**config.mk**
```make
export PLATFORM = ihp-sg13g2
export DESIGN_NAME = mem_access_ctrl
export DESIGN_NICKNAME = d
export VERILOG_FILES = /design/src/rtl/mem_access_ctrl.sv
export SDC_FILE = /design/constraint.sdc
export NUM_CORES = 1
export LEC_CHECK = 0
export BUFFER_PORTS_ARGS = -buffer_cell sg13g2_buf_2
export CORE_ASPECT_RATIO = 0.5
export CORE_MARGIN = 17
export CORE_UTILIZATION = 40
export CTS_CLUSTER_SIZE = 6
export DETAILED_ROUTE_END_ITERATION = 8
export PLACE_DENSITY = 0.7
export SYNTH_ARGS = -nofsm -noshare
export SYNTH_HDL_FRONTEND = slang
export SYNTH_SLANG_ARGS = --single-unit
```
**constraint.sdc**
```tcl
create_clock -name clk -period 1.05 [get_ports clk]
set_input_delay 0.21 -clock clk [delete_from_list [all_inputs] [get_ports clk]]
set_output_delay 0.21 -clock clk [all_outputs]
set_load 0.02 [all_outputs]
```
**src/rtl/mem_access_ctrl.sv**
```systemverilog
// Memory-stage access controller: issues one handshaked load/store at a time,
// stalls upstream while busy, and flags misaligned, conflicting or timed-out accesses.
module mem_access_ctrl #(
  parameter int TIMEOUT = 15,
  parameter int WIDTH   = 16
) (
  input  logic             clk,
  input  logic             rst,
  input  logic             Valid_in,
  input  logic             MemRead,
  input  logic             MemWrite,
  input  logic [WIDTH-1:0] Addr,
  input  logic [WIDTH-1:0] WriteData,
  input  logic             mem_Stall,
  input  logic             mem_Done,
  input  logic [WIDTH-1:0] mem_DataOut,
  output logic             mem_Rd,
  output logic             mem_Wr,
  output logic [WIDTH-1:0] mem_Addr,
  output logic [WIDTH-1:0] mem_DataIn,
  output logic [WIDTH-1:0] ReadData,
  output logic             Stall_out,
  output logic             Done_out,
  output logic             err
);

  localparam logic [2:0] S_IDLE = 3'd0;
  localparam logic [2:0] S_REQ  = 3'd1;
  localparam logic [2:0] S_WAIT = 3'd2;
  localparam logic [2:0] S_DONE = 3'd3;
  localparam logic [2:0] S_ERR  = 3'd4;

  localparam logic [7:0] CNT_LAST = 8'(TIMEOUT - 1);

  logic [2:0]       state_q, state_d;
  logic [7:0]       cnt_q, cnt_d;
  logic [WIDTH-1:0] addr_q, addr_d;
  logic [WIDTH-1:0] wdata_q, wdata_d;
  logic             op_rd_q, op_rd_d;
  logic             op_wr_q, op_wr_d;
  logic [WIDTH-1:0] rdata_q, rdata_d;

  logic access;
  logic bad_access;
  logic stall_c;

  assign access     = Valid_in & (MemRead | MemWrite);
  assign bad_access = (MemRead & MemWrite) | Addr[0];

  always_comb begin
    state_d = state_q;
    cnt_d   = cnt_q;
    addr_d  = addr_q;
    wdata_d = wdata_q;
    op_rd_d = op_rd_q;
    op_wr_d = op_wr_q;
    rdata_d = rdata_q;
    stall_c = 1'b0;
    case (state_q)
      S_IDLE: begin
        if (access) begin
          if (bad_access) begin
            state_d = S_ERR;
          end else begin
            stall_c = 1'b1;
            addr_d  = Addr;
            wdata_d = WriteData;
            op_rd_d = MemRead;
            op_wr_d = MemWrite;
            state_d = S_REQ;
          end
        end
      end
      S_REQ: begin
        stall_c = 1'b1;
        if (!mem_Stall) begin
          if (mem_Done) begin
            if (op_rd_q) rdata_d = mem_DataOut;
            state_d = S_DONE;
          end else begin
            cnt_d   = 8'd0;
            state_d = S_WAIT;
          end
        end
      end
      S_WAIT: begin
        stall_c = 1'b1;
        if (mem_Done) begin
          if (op_rd_q) rdata_d = mem_DataOut;
          state_d = S_DONE;
        end else if (cnt_q == CNT_LAST) begin
          state_d = S_ERR;
        end else begin
          cnt_d = cnt_q + 8'd1;
        end
      end
      S_DONE: state_d = S_IDLE;
      S_ERR: stall_c = 1'b1;
      default: state_d = S_IDLE;
    endcase
  end

  always_ff @(posedge clk or negedge rst) begin
    if (!rst) begin
      state_q <= S_IDLE;
      cnt_q   <= 8'd0;
      addr_q  <= '0;
      wdata_q <= '0;
      op_rd_q <= 1'b0;
      op_wr_q <= 1'b0;
      rdata_q <= '0;
    end else begin
      state_q <= state_d;
      cnt_q   <= cnt_d;
      addr_q  <= addr_d;
      wdata_q <= wdata_d;
      op_rd_q <= op_rd_d;
      op_wr_q <= op_wr_d;
      rdata_q <= rdata_d;
    end
  end

  // Strobes decode straight from state so an async reset drops them at once.
  assign mem_Rd     = (state_q == S_REQ) & op_rd_q;
  assign mem_Wr     = (state_q == S_REQ) & op_wr_q;
  assign mem_Addr   = addr_q;
  assign mem_DataIn = wdata_q;
  assign ReadData   = rdata_q;
  assign Done_out   = (state_q == S_DONE);
  assign err        = (state_q == S_ERR);
  assign Stall_out  = rst & stall_c;

endmodule

```
* Word-level counts from Yosys, hierarchy flattened
Index checks and enable logic that the tools add are counted.
** Word-level totals
- Register bits after elaboration :: 61
- Bits in latches :: 0
- Bits in writable memories :: 0
- Bits in read-only memories :: 0
- Input bits :: 55
- Logic and storage cells :: 54
- Memories kept :: 0
** Operators by class
- Add/subtract/negate cells :: 1
- $mul :: 0
- Divide/modulo/power cells :: 0
- Order comparisons :: 0
- Equal/unequal tests :: 11
- Shifts and indexed selects :: 0
- Mux-type cells :: 19
- Bitwise gates (word level) :: 9
- Reduce and logical (&&, ||, !) cells :: 7
** Operators with widths (number)
- two-way mux 16 bit :: 3
- two-way mux 8 bit :: 4
- case mux 16 bit (2 select lines) :: 1
- case mux 8 bit (2 select lines) :: 1
- two-way mux 3 bit :: 5
- case mux 3 bit (4 select lines) :: 1
- != test 2 bit (second input constant) :: 5
- adder 8 x 1 -> 8 bit (second input constant) :: 1
- equality test 8 x 4 -> 1 bit (second input constant) :: 1
- equality test 3 x 2 -> 1 bit (second input constant) :: 2
- bitwise AND 1 bit :: 5
- AND reduction 5 bit :: 1
- AND reduction 4 bit :: 1
- equality test 3 x 1 -> 1 bit (second input constant) :: 1
- equality test 3 bit (second input constant) :: 1
- logical NOT 3 bit :: 1
- two-way mux 1 bit :: 3
- != test 3 bit (second input constant) :: 1
- AND reduction 3 bit :: 1
- OR reduction 3 bit :: 1
- inverter 1 bit :: 2
- bitwise OR 1 bit :: 2
- case mux 1 bit (2 select lines) :: 1
- AND reduction 2 bit :: 1
- nonzero test 2 bit :: 1

* Longest topological paths before layout
Gate-level depths: netlist of the first run.
- Depth in word-level cells :: 6
- Mapped depth :: 6
- Mapped depth without buffers :: 4

* Worst setup path before layout of the first run
Ideal clock, no wire load.
- Path kind :: register -> register
- Start :: register state_q[0]
- End :: register rdata_q[10] (netlist: ReadData[10])
- Library setup time :: 0.122 ns
- Arrival :: 0.962 ns
- Required time :: 0.928 ns
- Setup slack :: -0.034 ns
- Stages on the path, launching flop included :: 7
- Buffers on the path :: 2
- Path through :: dfrbpq_1 > nor2b_1 > a22oi_1 > buf_4 > nor2_2 > buf_8 > mux2_1
** Between the ends
- Cells in the longest elaborated chain, start to end :: 3
** RTL lines
- start, declared :: line 35 : logic [2:0] state_q, state_d;
- start signal, assigned :: line 113 : state_q <= state_d;
- equality test 3 x 1 -> 1 bit or equality test 3 x 2 -> 1 bit (tied branches) :: line 59 : case (state_q)
- != test 2 bit (no line) or nonzero test 2 bit (tied branches)
- AND reduction 2 bit (no line)
- end signal, assigned :: line 119 : rdata_q <= rdata_d;
- end, declared :: line 41 : logic [WIDTH-1:0] rdata_q, rdata_d;
Several ways; a longest one is shown, not always the timed one.
A chain may end at the register's enable or synchronous reset.

* Final worst setup path of the first run
- Start :: register state_q[0]
- End :: output Stall_out
** Between the ends
- Cells in the longest elaborated chain, start to end :: 4
** RTL lines
- equality test 3 bit (tied with other cells) :: line 59
- OR reduction 3 bit (no line)
- case mux 1 bit (2 select lines) (*) :: line 59
- bitwise AND 1 bit (*) :: line 131 : assign Stall_out = rst & stall_c;
- end, declared :: line 22 : output logic Stall_out,
Every way passes the cells marked *; elsewhere a longest branch is shown, timed or not.

==> impl_metrics.toml, run 1 <==
[yosys]
ys.flop_type = "dfrbpq_1"
syn_nets = 258
synth-compound-area-share_pct = 3.10
yosysTopAreaCell = "dfrbpq_1"
yosys_register_bits = 61
muxShareOfSynthArea_pct = 20.6
avgSynthCellArea_um2 = 23.7
synth-simple-area-share_pct = 10.7
post-synth-top-count-cell = "dfrbpq_1"
synth_comb_area_leader = "multiplexers"
synthCells = 203
ys_top_cells_by_area = "dfrbpq_1, mux2_1, mux2_2"
synth-xor-area-share_pct = 0.604
netlist_top_cells_count = "dfrbpq_1, mux2_1, nor2_1"
yosysWarnings = 1
yosysUniqueCellTypes = 28
netlist_area_mm2 = 0.00480
ys_seq_area_share_pct = 62.2
synth_top_area_share_pct = 62.2

[timing]
clock.fmax_mhz = 796
max_slew_margin_pct = 88.8
slew_violations = 0
rsz0062_at_grt = "true"
fin_crit_sh_pct = 120
drv_fanout = 1
hold_viol = 0
setup-violations-final = 29
finClkSkew_ps = 5.83
min_period_ps = 1260
worst_slew_pin_slew_ps = 281
timing.final.ws_setup_ps = -206

[critical_path]
slowest_delay_ps = 200
cp_common_cell = "buf_2"
endpoint = "Stall_out"
crit_start = "state_q[0]"
crit_slowest_cell = "dfrbpq_2"
cp.required_ps = 840
rr_endpoint = "cnt_q[5]"
reg2reg_slack_ps = -50
setup.worst_path.class = "flop to output pin"
r2r-start = "state_q[0]"
worstPathCellList = "nor2_2 > buf_2 > nand4_1 > buf_2 > a21oi_2 > buf_8"
worst_setup_path_end_kind = "output pin"
rr_worst_depth = 6
arrival_ps = 1050
crit_fanout = 3
cp-start-kind = "flop"

[detailed_routing]
route.metal3.wl_um = 3830
metal2_length_um = 6910
routed_wirelength_um = 11000
via_per_inst = 5.45
wire_per_inst_um = 28.1
first_pass_iters = 4
drtAntennaViolNets = 0
num_vias = 2132
drc_errors = 0
wl_metal4_um = 232
drt_iter0_drc = 123

[cts]
cts_tree = "done"
clk_latency_ps = 290
cts_hold_buffers = 0
root_buffer = "buf_8"
cts_sinks = 61
h-tree-depth = 4
numCtsBuffers = 17
clk_path_buf_depth = 2
clk_transition_reported_paths_ps = 30

[power_and_ir_drop]
ir_drop_mv = 8.58
cellPowerDensity_mw_per_mm2 = 1300
total_leakage_power_nw = 306

[place]
place.gp.congestion = 0.471
port_buffers = 107
post-dp-hpwl_um = 8150
pre_cts_slack_ps = -67.9

[floorplanning]
nWellTaps = 0
initial_core_util_pct = 43.3
io_pins = 108
die_h_um = 111
die-area_mm2 = 0.0211
row_count = 19
die_w_um = 189
core_area_mm2 = 0.0111

[finish]
antenna_cells = 0
fillers = 490
nNetsFinal = 433
seqCellArea_mm2 = 0.00299
final_util_pct = 67.0
drive_above_1_share_pct = 45.0
syn_to_final_growth_pct = 54.9
multi_input_area_mm2 = 0.00177

[global_route]
antenna_found_initial = 0
grt_pass1_vias = 2257
gr-usage-all-layers_pct = 6.92
grt_max_degree = 17
grt.overflow.total = 0
grt_pass1_wl_um = 16100

[job]
max-cap-violations = 0

[status]
violations = "fanout limit, setup timing"
outcome = "finished, violations left"

[hold_path]
holdCritPathClass = "primary input to flop"
## flip-flops by register name, indices dropped and copies added (netlist names)
| register | cells |
|---|---|
| ReadData | 16 |
| cnt_q | 8 |
| mem_Addr | 16 |
| mem_DataIn | 16 |
| op_rd_q | 1 |
| op_wr_q | 1 |
| state_q | 3 |
## layout make-up
cell class / count / share of cell area, %
sequential: 61 / 40.2
timing repair buffer: 165 / 24.1
multi-input combinational: 128 / 23.8
clock buffer: 29 / 11.2
inverter: 5 / 0.366
clock inverter: 3 / 0.220
## cell usage in the layout (no fill, tap or decap), types with 3 or more instances in the layout
cell      count
mux2_2        6
nand2b_1      7
nor2_2        4
buf_2       115
buf_8        15
mux2_1       48
o21ai_1       6
inv_1         8
nor2b_1       6
nand2_1       7
a21oi_1       3
dfrbpq_2      3
buf_16       20
buf_1        43
nor4_2        4
nor3_2        3
dfrbpq_1     58
nor2_1        9
and2_1        4
## per-stage QoR
| step | power, W | cell area (um^2) | std cells | setup TNS [ps] | hold slack, ps |
|---|---|---|---|---|---|
| 2_1_floorplan | 0.00537 | 4820 | 203 | 0 | 262 |
| 3_3_place_gp | 0.00618 | 6130 | 342 | -687 | 265 |
| 3_5_place_dp | 0.00623 | 6130 | 342 | -1520 | 277 |
| 4_1_cts | 0.00966 | 7340 | 389 | -2780 | 93.6 |
| 5_1_grt | 0.00999 | 7440 | 391 | -3600 | 90.1 |
| 6_report | 0.00964 | 7440 | 391 | -1350 | 107 |
## cell families (layout without fill, tap and decap cells)
group,Yosys count,after routing
flops,61,61
mux,54,54
buf+inv,14,202
simple gates,57,57
xor+xnor,2,2
compound gates,15,15
## worst min-delay path by stage
stage | start | endpoint | depth (start not counted)
floorplan | op_wr_q | op_wr_q | 2
CTS | WriteData[14] | mem_DataIn[14] | 2
finish | mem_DataOut[14] | ReadData[14] | 2
detailed placement | op_wr_q | op_wr_q | 2
global placement | mem_Addr[0] | mem_Addr[0] | 1
global route | WriteData[14] | mem_DataIn[14] | 2
## report_power, final
part           switching, W  total (W)  internal (W)
logic              0.000945    0.00191      0.000963
clock network      0.000889    0.00330       0.00241
registers          0.000265    0.00443       0.00417
## critical path: cells and delay by family, from the launching register on
family                 cells  cell delay, ps
AND/OR/NAND/NOR            2             180
AO/OA/AOI/OAI              1              80
flip-flops                 1             200
buffers and inverters      3             300
## timing repair
action                                 4_1_cts  5_1_grt
endpoints found under the hold margin        0        0
setup endpoints to repair                   42       63
resized for setup                           25       13
setup buffers                               15        7
pin swaps                                    9        8
## metal layers
metal / track usage, % / share of wire, % / vias to the layer above
Metal3: 8.94 / 35 / 42
Metal4: 0.131 / 2.1 / 0
Metal5: 0 / 0 / -
Metal2: 20.2 / 63 / 967
Metal1: - / - / 1123
Power figures use the tool's default switching activity.
==> inputs of run 2 (changes only) <==
CTS_CLUSTER_SIZE = unset   (was 6)
REMOVE_ABC_BUFFERS = 1   (was unset)
==> impl_metrics.toml, run 2 (synthesized netlist as in run 1, its figures left out) <==
[status]
outcome = "finished, violations left"
violations = "fanout limit, setup timing"

[global_route]
grt_pass1_vias = 2222
grt.overflow.total = 0
grt_max_degree = 17
gr-usage-all-layers_pct = 6.78
grt_pass1_wl_um = 15900
antenna_found_initial = 0

[timing]
clock.fmax_mhz = 834
slew_violations = 0
max_slew_margin_pct = 89.1
rsz0062_at_grt = "true"
setup-violations-final = 28
timing.final.ws_setup_ps = -149
drv_fanout = 1
worst_slew_pin_slew_ps = 272
finClkSkew_ps = 4.07
fin_crit_sh_pct = 114
hold_ws_ps = 114
hold_viol = 0
min_period_ps = 1200

[detailed_routing]
drt_iter0_drc = 102
wl_metal4_um = 93
via_per_inst = 5.54
wire_per_inst_um = 28.8
metal2_length_um = 6910
first_pass_iters = 4
route.metal3.wl_um = 3840
drtAntennaViolNets = 0
drc_errors = 0
routed_wirelength_um = 10800
num_vias = 2090

[cts]
cts_sinks = 61
root_buffer = "buf_8"
clk_latency_ps = 290
clk_path_buf_depth = 2
numCtsBuffers = 17
clk_transition_reported_paths_ps = 30
cts_tree = "done"
h-tree-depth = 4
cts_hold_buffers = 0

[place]
pre_cts_slack_ps = -86.8
port_buffers = 107
place.gp.congestion = 0.530
post-dp-hpwl_um = 8190

[critical_path]
arrival_ps = 990
rr_worst_depth = 8
rr_endpoint = "ReadData[0]"
crit_start = "state_q[0]"
cp.required_ps = 840
crit_slowest_cell = "dfrbpq_2"
slowest_delay_ps = 200
r2r-start = "state_q[0]"
endpoint = "Done_out"
worst_setup_path_end_kind = "output pin"
crit_fanout = 3
cp-start-kind = "flop"
cp_common_cell = "buf_8"
setup.worst_path.class = "flop to output pin"
reg2reg_slack_ps = -100
worstPathCellList = "buf_2 > buf_8 > nor2b_2 > buf_1 > and2_1 > buf_8"

[floorplanning]
die_h_um = 111
die-area_mm2 = 0.0211
die_w_um = 189
core_area_mm2 = 0.0111
io_pins = 108
nWellTaps = 0
row_count = 19
initial_core_util_pct = 43.3

[power_and_ir_drop]
total_leakage_power_nw = 310
power_w = 0.00944
ir_drop_mv = 15.1
cellPowerDensity_mw_per_mm2 = 1290

[finish]
layout_commonest_cell = "buf_2"
final_util_pct = 66.1
nNetsFinal = 431
antenna_cells = 0
syn_to_final_growth_pct = 52.7
drive_above_1_share_pct = 47.5
mostFrequentLayoutCells = "buf_2, dfrbpq_1, mux2_1"

[job]
max-cap-violations = 0

[hold_path]
holdCritPathClass = "primary input to flop"
run 2: cell types whose count changed in the layout (fill, tap and decap cells not counted), moves of 2 or more:
cell,previous run,this run
buf_16,20,18
buf_8,15,18
buf_1,43,29
buf_4,1,4
buf_2,115,111
run 2: stage by stage:
| step | TNS (ps) | cells | area [um^2] |
|---|---|---|---|
| CTS | -2430 | 370 | 7040 |
| global placement | -588 | 337 | 5990 |
| global route | -5790 | 377 | 7330 |
| detailed placement | -2190 | 337 | 5990 |
| finish | -2510 | 377 | 7330 |
| floorplan | -46250 | 194 | 4700 |
run 2: critical path: cells and delay by family, from the launching register on:
kind | cells | cell delay (ps)
and+or+nand+nor | 2 | 200
DFF | 1 | 200
buffers and inverters | 4 | 310
run 2: repair_timing:
item	CTS	global route
pin swaps	8	12
resized for setup	30	26
setup buffers	13	7
setup endpoints to repair	44	65
run 2: worst min-delay path by stage:
stage,from,to,slack [ps],cells after the start
after global placement,mem_Addr[0],mem_Addr[0],270,1
after global routing,Addr[5],mem_Addr[5],90,2
after detailed placement,op_wr_q,op_wr_q,280,2
final,Addr[7],mem_Addr[7],110,2
after CTS,Addr[5],mem_Addr[5],90,2
after floorplan,op_wr_q,op_wr_q,260,2
run 2: power breakdown:
group / switching [W] / internal (W)
logic: 0.000904 / 0.000969
registers: 0.000283 / 0.00417
clock network: 0.000835 / 0.00228
run 2: area by class of cell:
class                   count  area [um^2]
repair buffers            163         1770
inverters                   5         29.0
clock buffers              17          749
flip-flops and latches     61         2990
fillers                   515         3770
clock inverters             3         16.3
multi-input cells         128         1780
run 2: metal layers:
layer	global-route usage, %	up-vias	part of all wire, %
Metal1	-	1114	-
Metal5	0	-	0
Metal2	19.2	952	64
Metal4	0	0	0.86
Metal3	9.28	24	35
